===== config.mk =====
export PLATFORM = asap7
export DESIGN_NAME = reg_port_initiator
export DESIGN_NICKNAME = d
export VERILOG_FILES = /design/src/rtl/reg_port_initiator.sv
export SDC_FILE = /design/constraint.sdc
export NUM_CORES = 1
export LEC_CHECK = 0
export BUFFER_PORTS_ARGS = -buffer_cell BUFx2_ASAP7_75t_R
export CAP_MARGIN = 25
export CELL_PAD_IN_SITES_DETAIL_PLACEMENT = 0
export CELL_PAD_IN_SITES_GLOBAL_PLACEMENT = 1
export CORE_ASPECT_RATIO = 0.75
export CORE_UTILIZATION = 33
export CORNER = BC
export DETAILED_ROUTE_END_ITERATION = 10
export PLACE_DENSITY_LB_ADDON = 0.1
export SYNTH_ARGS = -nofsm -noshare
export SYNTH_HDL_FRONTEND = slang
export SYNTH_SLANG_ARGS = --single-unit
export TNS_END_PERCENT = 50

===== constraint.sdc =====
# times in ps, capacitances in fF
create_clock -name Clk -period 181 [get_ports Clk]
set_clock_uncertainty 15 [all_clocks]
set_input_delay 36.2 -clock Clk [delete_from_list [all_inputs] [get_ports Clk]]
set_output_delay 36.2 -clock Clk [all_outputs]
set_load 2 [all_outputs]

===== src/rtl/reg_port_initiator.sv =====
// Operand-fetch initiator: reads up to two register-file sources per request and presents them on a hold handshake.
// Optional macro WB_FORWARD_EN forwards a same-cycle writeback instead of stalling the read for one cycle.
module reg_port_initiator #(
    parameter int DATA_W = 18,
    parameter int ADDR_W = 4
) (
    input  logic              Clk,
    input  logic              Reset,
    input  logic              ReqValid,
    output logic              ReqReady,
    input  logic [ADDR_W-1:0] ReqSrc1,
    input  logic [ADDR_W-1:0] ReqSrc2,
    input  logic              ReqUseSrc2,
    input  logic              WbValid,
    input  logic [ADDR_W-1:0] WbRegister,
    input  logic [DATA_W-1:0] WbData,
    output logic              OpValid,
    input  logic              OpReady,
    output logic [DATA_W-1:0] Operand1,
    output logic [DATA_W-1:0] Operand2,
    output logic              ReadEnable1,
    output logic              ReadEnable2,
    output logic [ADDR_W-1:0] ReadRegister1,
    output logic [ADDR_W-1:0] ReadRegister2,
    input  logic [DATA_W-1:0] ReadData1,
    input  logic [DATA_W-1:0] ReadData2,
    output logic              RegWrite,
    output logic [ADDR_W-1:0] WriteRegister,
    output logic [DATA_W-1:0] WriteData
);

    typedef enum logic [1:0] {
        IDLE = 2'd0,
        READ = 2'd1,
        HOLD = 2'd2
    } state_t;

    state_t state;
    logic   use_src2;
    logic   hit1;
    logic   hit2;

    // Writeback goes straight to the register file, reset or not.
    assign RegWrite      = WbValid;
    assign WriteRegister = WbRegister;
    assign WriteData     = WbData;

    // A writeback only conflicts with a source the read port is actually using.
    assign hit1 = (state == READ) && WbValid && (WbRegister == ReadRegister1);
    assign hit2 = (state == READ) && WbValid && use_src2 && (WbRegister == ReadRegister2);

    always_ff @(posedge Clk or posedge Reset) begin
        if (Reset) begin
            state         <= IDLE;
            ReqReady      <= 1'b1;
            OpValid       <= 1'b0;
            ReadEnable1   <= 1'b0;
            ReadEnable2   <= 1'b0;
            ReadRegister1 <= '0;
            ReadRegister2 <= '0;
            use_src2      <= 1'b0;
            Operand1      <= '0;
            Operand2      <= '0;
        end else begin
            case (state)
                IDLE: begin
                    if (ReqValid) begin
                        ReadRegister1 <= ReqSrc1;
                        ReadRegister2 <= ReqSrc2;
                        use_src2      <= ReqUseSrc2;
                        ReadEnable1   <= 1'b1;
                        ReadEnable2   <= ReqUseSrc2;
                        ReqReady      <= 1'b0;
                        state         <= READ;
                    end
                end
                READ: begin
`ifdef WB_FORWARD_EN
                    Operand1    <= hit1 ? WbData : ReadData1;
                    Operand2    <= use_src2 ? (hit2 ? WbData : ReadData2) : '0;
                    ReadEnable1 <= 1'b0;
                    ReadEnable2 <= 1'b0;
                    OpValid     <= 1'b1;
                    state       <= HOLD;
`else
                    // Stay put until the conflicting write has landed in the register file.
                    if (!(hit1 || hit2)) begin
                        Operand1    <= ReadData1;
                        Operand2    <= use_src2 ? ReadData2 : '0;
                        ReadEnable1 <= 1'b0;
                        ReadEnable2 <= 1'b0;
                        OpValid     <= 1'b1;
                        state       <= HOLD;
                    end
`endif
                end
                HOLD: begin
                    if (OpReady) begin
                        OpValid  <= 1'b0;
                        ReqReady <= 1'b1;
                        state    <= IDLE;
                    end
                end
                default: begin
                    OpValid     <= 1'b0;
                    ReqReady    <= 1'b1;
                    ReadEnable1 <= 1'b0;
                    ReadEnable2 <= 1'b0;
                    state       <= IDLE;
                end
            endcase
        end
    end

endmodule


==> reports/qor.csv, run 1 <==
stage,metric,value,unit
clock_tree,cts_buffer_depth,2,
setup_path,crit_slowest_cell,DFFASRHQNx1,
setup_path,cp_max_fo,18,
setup_path,ff2ff_path_depth,6,
detailed_routing,vias,3096,
setup_path,crit_buf_inv,2,
clock_tree,postCtsSetupRepairBufs,0,
flow_run,drv_cap,0,
logic_synthesis,syn-cell-area,39.38,sq um
global_route,overflow,0,
layout,nets,550,
power,p_int,1.471,mW
sta,period_minus_slack,191.4,ps
power,switching_share,37.42,%
setup_path,cp-startpoint,ReadRegister1[0],
floorplanning,initial_utilization,34.10,%
setup_path,worstPathRequired,197,ps
sta,final.period_utilization,105.7,%
layout,diodes,0,
setup_path,critical_path_class,flop to flop,
setup_path,cp-end-kind,flop,
setup_path,startpoint_type,flop,
floorplanning,io_pins,143,
global_route,grt.total_usage,6.469,%
worst_hold_path,hold_path_class,primary input to flop,
setup_path,endpoint,Operand1[16],
detailed_routing,routed-wl-m3,363,um
logic_synthesis,synth-seq-area-share,49.09,%
sta,rsz0062_at_grt,true,
logic_synthesis,synthCells,263,
layout,multi_input_area,14.49,sq um
detailed_routing,drt-total-wl,868,um
logic_synthesis,ys_types,28,
layout,drive_gt1_share,51.57,%
clock_tree,cts_root_buf,BUFx4,
detailed_routing,avgRoutedWirePerCell,1.587,um
clock_tree,clk_latency,44,ps
detailed_routing,ant_nets,0,
setup_path,r2r-end,Operand1[16],
detailed_routing,viasPerCell,5.660,
layout,regArea,19.33,sq um
sta,maxSlewViolCount,0,
detailed_routing,dr.pass1.iters,2,
power,p_comb_share,54.6,%
sta,fmax,5225,MHz
power,clkPwrFrac,10.4,%
placed_design,globalplace.congestion,0.5189,
placed_design,dp_cells,478,
floorplanning,die_w,14.61,um
floorplanning,num_rows,34,
setup_path,cp_top_family,flip-flops,
clock_tree,htree_levels,2,
sta,finalHoldViolCount,0,
setup_path,worstPathArrival,208,ps
clock_tree,cts.sinks,51,
power,p_leak,28.42,nW
clock_tree,path_clk_slew,22,ps
layout,areaGrowthSynthToFinish,45.20,%
sta,fin_ws,-10.39,ps
setup_path,path_depth,6,
power,seqPwrFrac,35.1,%
clock_tree,cts_made_buffers,5,
clock_tree,tritoncts,built,
floorplanning,dieHeight,11.46,um
global_route,grt_max_degree,24,
sta,tightest_slew,55.03,ps
layout,utilization,49.51,%
logic_synthesis,yosysWarnings,1,
setup_path,r2r_slack,-10,ps
outcome,status,"finished, violations left",
logic_synthesis,ys_ff_latch,51,
layout,fillers,644,
power,peakVddDrop,7361,uV
power,power.switching,0.8796,mW
floorplanning,die_area,167.5,sq um
power,p_per_area,41100,nW/um^2
placed_design,port_buffers,106,
global_route,grt_pass1_wl,1409,um
placed_design,place_hpwl,634.7,um
detailed_routing,drcViolationCount,0,
detailed_routing,route.m4.wl,93,um
detailed_routing,wl_m2,356,um
floorplanning,coreArea,115.5,sq um
setup_path,timing.rr.start,ReadRegister1[0],
layout,stdcell_count,547,
outcome,violations,negative setup slack,
setup_path,worst_path_largest_cell_delay,50,ps
setup_path,cp_cell_sequence,XOR2x1 > AND5x2 > AO211x2 > BUFx6f > BUFx3 > AOI22x1,
detailed_routing,drt_iter0_markers,47,
sta,relSlewSlack,82.80,%
sta,setup-violations-final,41,
global_route,first_global_vias,3111,
logic_synthesis,avgSynthCellArea,0.1497,sq um
[kinds of logic (layout without fill, tap and decap cells)]
| group | count (synthesis) | after routing | share of synthesized area (%) |
|---|---|---|---|
| compound gates | 56 | 56 | 19.51 |
| xor+xnor | 8 | 8 | 3.406 |
| buf+inv | 92 | 258 | 14.40 |
| other cells | 1 | 51 | 0.1111 |
| flops | 51 | 51 | 49.09 |
| simple gates | 55 | 55 | 13.48 |
[synth_stat cells]
cell	count	area [sq um]
INVx1	52	2.274
DFFASRHQNx1	51	19.33
BUFx2	31	2.260
AOI22x1	20	2.916
AND3x1	18	1.575
NOR2x1	18	1.575
NAND2x1	12	1.050
AO22x2	11	1.604
OA21x2	9	0.9185
AO22x1	8	1.050
BUFx6f	4	0.5832
XOR2x1	4	0.6998
XOR2x2	4	0.6415
AND2x2	2	0.1750
AND5x2	2	0.5832
AO211x2	2	0.4666
AO21x1	2	0.1750
BUFx3	2	0.1750
INVx2	2	0.1166
AND3x2	1	0.1021
AO32x1	1	0.1166
AOI211x1	1	0.1750
BUFx12f	1	0.2624
NAND3x1	1	0.1604
OA22x2	1	0.1458
OAI21x1	1	0.1166
OR3x1	1	0.08748
TIEHIx1	1	0.04374
[flip-flops by register name (all words and copies together), names as in the netlist]
signal	count
state	2
OpValid	1
ReqReady	1
ReadEnable2	1
ReadRegister1	4
ReadEnable1	1
use_src2	1
ReadRegister2	4
Operand2	18
Operand1	18
[stage by stage]
| step | total power, mW | hold slack (ps) | setup TNS [ps] | setup slack, ps | area [sq um] |
|---|---|---|---|---|---|
| 2_1_floorplan | 1.662 | 22.10 | -418.5 | -18.86 | 41.58 |
| 3_3_place_gp | 2.040 | 23.08 | -489.4 | -14.85 | 51.06 |
| 6_report | 2.350 | 1.047 | -304.3 | -10.39 | 57.18 |
| 5_1_grt | 2.445 | 0.1037 | -506.9 | -16.49 | 57.18 |
| 4_1_cts | 2.332 | 0.03639 | -345.7 | -11.26 | 56.13 |
| 3_5_place_dp | 2.043 | 23.57 | -514.2 | -15.67 | 51.06 |
[timing repair]
action                                 4_1_cts  5_1_grt
hold buffers                                54        6
pin swaps                                    0        1
endpoints found under the hold margin       54        6
gates resized for setup                     13       11
setup endpoints to repair                   44       47
cloned                                       0        1
[area by class of cell]
type | instances | share of cell area [%]
well taps | 68 | 3.468
tie cells | 51 | 3.901
multi-input cells | 119 | 25.34
clock buffers | 6 | 1.198
repair buffers | 196 | 27.59
inverters | 54 | 4.386
flip-flops and latches | 51 | 33.81
clock inverters | 2 | 0.3060
[worst reg2reg max path: stages (launching register included)]
cell         delay, ps
DFFASRHQNx1         50
XOR2x1              21
AND5x2              26
AO211x2             21
BUFx6f              18
BUFx3               18
AOI22x1             10
[routing by layer]
layer | share of wire, % | up-vias | GRT usage [%]
M1 | - | 1196 | -
M2 | 41 | 1619 | 14.89
M3 | 42 | 192 | 11.40
M4 | 11 | 77 | 3.051
M5 | 6.1 | 12 | 2.622
M6 | 0.12 | 0 | 0.2273
M7 | 0 | - | 0
[worst min-delay path by stage]
| stage | endpoint | slack (ps) | cells after the start | startpoint |
|---|---|---|---|---|
| after global routing | Operand1[3] | 0.1 | 4 | ReadData1[3] |
| after detailed placement | Operand1[14] | 24 | 1 | Operand1[14] |
| after global placement | Operand1[17] | 23 | 1 | Operand1[17] |
| after CTS | Operand1[7] | 0.04 | 4 | ReadData1[7] |
| after floorplan | Operand1[10] | 22 | 1 | Operand1[10] |
| final | Operand1[7] | 1 | 4 | ReadData1[7] |
[power by group through the flow]
stage | Clock [mW] | Sequential (mW) | Combinational (mW)
finish | 0.244 | 0.824 | 1.28
detailed placement | 0 | 0.841 | 1.20
global placement | 0 | 0.841 | 1.20
CTS | 0.251 | 0.827 | 1.25
global route | 0.261 | 0.836 | 1.35
floorplan | 0 | 0.841 | 0.821
[layout by cell type, fill, tap and decap left out, drive strengths merged]
cell type	count
AND3	19
TIEHI	51
AND2	2
AO22	19
OR3	1
AOI211	1
AND5	2
AO32	1
AO211	2
XOR2	8
INV	56
AOI22	20
OA21	9
OAI21	1
NAND3	1
BUF	202
NOR2	18
AO21	2
NAND2	12
DFFASRHQN	51
OA22	1
Note: power is estimated with default switching activity, not from simulation.
==> inputs of run 2 (changes only) <==
--- a/config.mk
+++ b/config.mk
@@ -13,6 +13,7 @@
 export CORE_UTILIZATION = 33
 export CORNER = BC
 export DETAILED_ROUTE_END_ITERATION = 10
+export MAX_ROUTING_LAYER = M5
 export PLACE_DENSITY_LB_ADDON = 0.1
 export SYNTH_ARGS = -nofsm -noshare
 export SYNTH_HDL_FRONTEND = slang
==> run 2 against run 1 <==
Against the previous run:
- the flow still finishes with violations (negative setup slack)
- critical path depth stayed put
- non-clock buffer count is 1 lower
- combinational power hardly changed
- final area is 0.10% lower
- count of clock-buffer cells in the layout is 1 higher
- critical path type unchanged
- highest routed layer is now M5
- wire length is 0.23% higher
==> reports/qor.csv, run 2 (synthesis results as in run 1) <==
stage,metric,value,unit,change
layout,areaGrowthSynthToFinish,45.06,%,was 45.20%
setup_path,r2r_slack,-14,ps,was -10 ps
floorplanning,initial_utilization,34.10,%,unchanged
placed_design,postPlaceCellArea,51.06,sq um,unchanged
flow_run,drv_cap,0,,unchanged
clock_tree,cts_root_buf,BUFx4,,unchanged
power,peakVddDrop,7560,uV,was 7361 uV
sta,rsz0062_at_grt,true,,unchanged
power,power,2.357,mW,was 2.350 mW
sta,relSlewSlack,82.54,%,was 82.80%
floorplanning,coreArea,115.5,sq um,unchanged
detailed_routing,drcViolationCount,0,,unchanged
detailed_routing,ant_nets,0,,unchanged
setup_path,worstPathRequired,196,ps,was 197 ps
clock_tree,cts.sinks,51,,unchanged
detailed_routing,routed-wl-m3,362,um,was 363 um
power,p_per_area,41270,nW/um^2,was 41100 nW/um^2
outcome,status,"finished, violations left",,unchanged
worst_hold_path,hold_path_class,primary input to flop,,unchanged
sta,fmax,5123,MHz,was 5225 MHz
global_route,first_global_vias,3103,,was 3111
clock_tree,cts_buffer_depth,2,,unchanged
layout,layout_commonest_cell,BUFx2,,unchanged
detailed_routing,drt-total-wl,870,um,was 868 um
detailed_routing,drt_iter0_markers,36,,was 47
detailed_routing,dr.pass1.iters,2,,unchanged
layout,final_cell_mix,"158 x BUFx2, 51 x DFFASRHQNx1, 51 x TIEHIx1",,unchanged
outcome,violations,negative setup slack,,unchanged
setup_path,cp-end-kind,flop,,unchanged
placed_design,port_buffers,106,,unchanged
floorplanning,die_area,167.5,sq um,unchanged
setup_path,critical_path_class,flop to flop,,unchanged
sta,final.period_utilization,107.8,%,was 105.7%
detailed_routing,vias,3078,,was 3096
global_route,grt_max_degree,24,,unchanged
power,p_leak,28.36,nW,was 28.42 nW
sta,tightest_slew,55.87,ps,was 55.03 ps
floorplanning,io_pins,143,,unchanged
layout,top_regs,"Operand1 (18), Operand2 (18)",,unchanged
layout,utilization,49.46,%,was 49.51%
clock_tree,cts_made_buffers,5,,unchanged
floorplanning,dieHeight,11.46,um,unchanged
sta,worst_hold_slack,0.9996,ps,was 1.047 ps
global_route,grt.total_usage,8.403,%,was 6.469%
placed_design,dp_slack,-16.34,ps,was -15.67 ps
sta,maxSlewViolCount,0,,unchanged
global_route,grt_pass1_wl,1403,um,was 1409 um
setup_path,worstPathArrival,211,ps,was 208 ps
floorplanning,die_w,14.61,um,unchanged
detailed_routing,wl_m2,382,um,was 356 um
setup_path,startpoint_type,flop,,unchanged
global_route,overflow,0,,unchanged
setup_path,cp_max_fo,18,,unchanged
detailed_routing,viasPerCell,5.637,,was 5.660
layout,drive_gt1_share,51.46,%,was 51.57%
sta,setup-violations-final,40,,was 41
detailed_routing,route.m4.wl,74,um,was 93 um
sta,period_minus_slack,195.2,ps,was 191.4 ps
layout,nets,549,,was 550
placed_design,globalplace.congestion,0.5602,,was 0.5189
floorplanning,num_rows,34,,unchanged
clock_tree,path_clk_slew,21,ps,was 22 ps
clock_tree,htree_levels,2,,unchanged
placed_design,place_hpwl,637.6,um,was 634.7 um
clock_tree,clk_latency,44,ps,about the same
clock_tree,tritoncts,built,,unchanged
sta,fin_ws,-14.21,ps,was -10.39 ps
layout,diodes,0,,unchanged
sta,finalHoldViolCount,0,,unchanged
detailed_routing,avgRoutedWirePerCell,1.593,um,was 1.587 um
layout,finalInstanceArea,57.12,sq um,was 57.18 sq um
==> run 2: cell types whose count changed in the layout (fill, tap and decap cells not counted), sizes merged <==
cell | previous run | this run
INV | 56 | 55
==> run 2: repair_timing <==
item                                    in CTS  in global routing
hold buffers                                56                  3
cloned                                       0                  1
pin swaps                                    0                  2
endpoints found under the setup margin      44                 46
endpoints found under the hold margin       54                  3
resized for setup                           13                 12
setup buffers                                0                  0
==> run 2: area by class of cell <==
| cell class | count | area, sq um |
|---|---|---|
| clock buffer | 7 | 0.8165 |
| clock inverter | 1 | 0.08748 |
| fill | 650 | 58.38 |
| inverter | 54 | 2.508 |
| multi-input combinational | 119 | 14.49 |
| sequential | 51 | 19.33 |
| tap | 68 | 1.983 |
| tie | 51 | 2.231 |
| timing repair buffer | 195 | 15.67 |
==> run 2: path summary, 6_finish.rpt <==
check / startpoint / endpoint / cells after the start
setup / recovery: ReadRegister1[1] / Operand1[16] / 6
hold / removal: ReadData1[13] / Operand1[13] / 4
setup reg to reg: ReadRegister1[1] / Operand1[16] / 6
hold reg to reg: Operand1[17] / Operand1[17] / 1
max in group asynchronous: Reset / Operand1[15] / 5
min in group asynchronous: Reset / Operand1[1] / 4
==> run 2: power by group <==
part	switching, mW	leakage (nW)	internal [mW]
Sequential	0.125	5.99	0.701
Clock	0.139	0.718	0.115
Combinational	0.610	21.7	0.668
==> run 2: critical path: stages (launching register included) <==
cell and delay, ps:
DFFASRHQNx1 51, XOR2x1 21, AND5x2 25, AO211x2 21, BUFx6f 17, BUFx3 18
AOI22x1 10
==> run 2: per-stage QoR <==
stage | setup TNS (ps) | cells
final | -409.9 | 546
after floorplan | -418.5 | 313
after CTS | -375.4 | 542
after detailed placement | -523.3 | 478
after global placement | -491.3 | 478
after global routing | -517.5 | 546
==> run 2: routing by layer <==
| layer | vias to the layer above | share of wire, % | GRT usage, % |
|---|---|---|---|
| M6 | 0 | 0 | - |
| M4 | 91 | 8.5 | 2.574 |
| M1 | 1195 | - | - |
| M2 | 1623 | 44 | 15.60 |
| M3 | 169 | 42 | 11.33 |
| M5 | 0 | 5.7 | 2.450 |
| M7 | - | 0 | - |
==> inputs of run 3 (changes only) <==
==> constraint.sdc (replaced) <==
# times in ps, capacitances in fF
create_clock -name Clk -period 173 [get_ports Clk]
set_clock_uncertainty 15 [all_clocks]
set_input_delay 34.6 -clock Clk [delete_from_list [all_inputs] [get_ports Clk]]
set_output_delay 34.6 -clock Clk [all_outputs]
set_load 2 [all_outputs]
==> run 3 against run 2 <==
Against the previous run:
- the flow still finishes with violations (negative setup slack)
- sequential share of layout area down 0.75 points
- die area unchanged
- power up 6.2%
- count of clock-buffer cells in the layout unchanged
- cell count up 2.9%
- sequential power up 4.7%
- first-iteration DRC count up 50%
- final area up 2.3%
- worst hold slack better by 0.68 ps
- utilization up 1.1 points
- global-route usage up 0.23 points
- clock power up 4%
- critical endpoint is now Operand2[13]
- highest routed layer unchanged
==> reports/qor.csv, run 3 (synthesis results as in run 1) <==
stage,metric,value,unit,change
outcome,status,"finished, violations left",,unchanged
outcome,violations,negative setup slack,,unchanged
setup_path,cp_top_family,flip-flops,,unchanged
floorplanning,die_area,167.5,sq um,unchanged
detailed_routing,routed-wl-m3,378,um,was 362 um
setup_path,crit_slowest_cell,DFFASRHQNx1,,unchanged
sta,setup-violations-final,48,,was 40
global_route,first_global_vias,3134,,was 3103
floorplanning,coreArea,115.5,sq um,unchanged
detailed_routing,drt_iter0_markers,54,,was 36
placed_design,place_hpwl,641.3,um,was 637.6 um
sta,fin_ws,-21.56,ps,was -14.21 ps
floorplanning,io_pins,143,,unchanged
clock_tree,cts_root_buf,BUFx4,,unchanged
sta,tightest_slew,55.09,ps,was 55.87 ps
power,p_leak,29.26,nW,was 28.36 nW
setup_path,critical_path_class,flop to flop,,unchanged
power,p_per_area,42840,nW/um^2,was 41270 nW/um^2
floorplanning,num_rows,34,,unchanged
detailed_routing,ant_nets,0,,unchanged
setup_path,cp-end-kind,flop,,unchanged
global_route,overflow,0,,unchanged
detailed_routing,wl_m2,391,um,was 382 um
global_route,grt_pass1_wl,1447,um,was 1403 um
detailed_routing,route.m4.wl,72,um,was 74 um
global_route,grt_use_m2,16.30,%,was 15.60%
sta,final.period_utilization,112.5,%,was 107.8%
clock_tree,tritoncts,built,,unchanged
global_route,grt.total_usage,8.631,%,was 8.403%
global_route,use_m4,2.479,%,was 2.574%
worst_hold_path,hold_path_class,primary input to flop,,unchanged
clock_tree,path_clk_slew,23,ps,was 21 ps
clock_tree,htree_levels,2,,unchanged
detailed_routing,vias,3154,,was 3078
placed_design,globalplace.congestion,0.5618,,was 0.5602
layout,utilization,50.58,%,was 49.46%
sta,relSlewSlack,82.78,%,was 82.54%
setup_path,worst_path_largest_cell_delay,48,ps,was 51 ps
sta,fmax,5140,MHz,was 5123 MHz
sta,finalHoldViolCount,0,,unchanged
setup_path,cp_cell_sequence,XOR2x2 > AND5x2 > AO211x2 > BUFx6f > AO22x1,,was XOR2x1 > AND5x2 > AO211x2 > BUFx6f > BUFx3 > AOI22x1
setup_path,crit_buf_inv,1,,was 2
sta,period_minus_slack,194.6,ps,was 195.2 ps
setup_path,worstPathArrival,211,ps,about the same
detailed_routing,viasPerCell,5.612,,was 5.637
floorplanning,initial_utilization,34.10,%,unchanged
global_route,grt_max_degree,23,,was 24
clock_tree,cts_buffer_depth,2,,unchanged
sta,maxSlewViolCount,0,,unchanged
flow_run,drv_cap,0,,unchanged
layout,final_cell_mix,"165 x BUFx2, 51 x DFFASRHQNx1, 51 x TIEHIx1",,"was 158 x BUFx2, 51 x DFFASRHQNx1, 51 x TIEHIx1"
sta,rsz0062_at_grt,true,,unchanged
global_route,grt-busiest-layer,M2,,unchanged
setup_path,cp_max_fo,9,,was 18
layout,nets,565,,was 549
layout,areaGrowthSynthToFinish,48.35,%,was 45.06%
layout,regArea,19.33,sq um,unchanged
power,peakVddDrop,7432,uV,was 7560 uV
setup_path,worstPathRequired,189,ps,was 196 ps
detailed_routing,dr.pass1.iters,3,,was 2
floorplanning,dieHeight,11.46,um,unchanged
layout,layout_commonest_cell,BUFx2,,unchanged
layout,multi_input_area,14.45,sq um,was 14.49 sq um
layout,drive_gt1_share,53.24,%,was 51.46%
layout,fillers,647,,was 650
clock_tree,cts.sinks,51,,unchanged
layout,top_regs,"Operand1 (18), Operand2 (18)",,unchanged
detailed_routing,drt-total-wl,893,um,was 870 um
clock_tree,clk_latency,44,ps,about the same
floorplanning,die_w,14.61,um,unchanged
sta,tns,-800.5,ps,was -409.9 ps
global_route,gr-usage-m3,11.53,%,was 11.33%
placed_design,port_buffers,106,,unchanged
detailed_routing,drcViolationCount,0,,unchanged
detailed_routing,avgRoutedWirePerCell,1.589,um,was 1.593 um
setup_path,startpoint_type,flop,,unchanged
clock_tree,cts_made_buffers,5,,unchanged
layout,diodes,0,,unchanged
==> run 3: changes by cell type in the layout (fill, tap and decap cells not counted), sizes merged <==
cell	before	now
BUF	202	218
==> run 3: final cells by class <==
type                       count  area share [%]
inverter                      54           4.317
timing repair buffer         211           29.10
clock inverter                 1          0.1497
clock buffer                   7           1.398
multi-input combinational    119           24.73
sequential                    51           33.09
tie                           51           3.818
tap                           68           3.394
==> run 3: routing by layer <==
metal | share of wire, % | vias to the layer above
M5 | 5.6 | 0
M3 | 42 | 171
M4 | 8.1 | 92
M2 | 44 | 1665
M6 | 0 | 0
M7 | 0 | -
M1 | - | 1226
==> run 3: worst paths after layout <==
check	startpoint	end	slack [ps]	depth (start not counted)
hold reg to reg	Operand1[10]	Operand1[10]	23	1
setup / recovery	ReadRegister1[2]	Operand2[13]	-22	5
setup reg to reg	ReadRegister1[2]	Operand2[13]	-22	5
hold / removal	ReadData1[11]	Operand1[11]	2	4
min in group asynchronous	Reset	Operand1[1]	2	4
max in group asynchronous	Reset	ReqReady	91	5
==> run 3: timing repair <==
item,CTS,global route
gates resized for setup,18,19
cloned,0,1
endpoints found under the setup margin,49,60
setup buffers,0,1
hold buffers,72,2
endpoints found under the hold margin,51,2
pin swaps,2,11
==> run 3: power by group <==
part	leakage [nW]	internal, mW	switching, mW
clock	0.718	0.120	0.144
combinational	22.6	0.728	0.646
sequential	5.99	0.733	0.132
==> run 3: worst min-delay path, cell delays in order <==
cell	delay, ps
BUFx2	10
BUFx2	13
NOR2x1	8
AOI22x1	8
==> run 3: through the flow <==
| stage | power, mW | hold slack [ps] | instances | setup slack [ps] | area, sq um |
|---|---|---|---|---|---|
| finish | 2.503 | 1.676 | 562 | -21.56 | 58.42 |
| detailed placement | 2.139 | 23.46 | 478 | -22.39 | 51.00 |
| floorplan | 1.739 | 22.10 | 313 | -26.86 | 41.58 |
| global placement | 2.134 | 23.11 | 478 | -21.61 | 51.00 |
| CTS | 2.463 | 0.1843 | 558 | -20.75 | 57.46 |
| global route | 2.606 | 0.3163 | 562 | -23.83 | 58.42 |
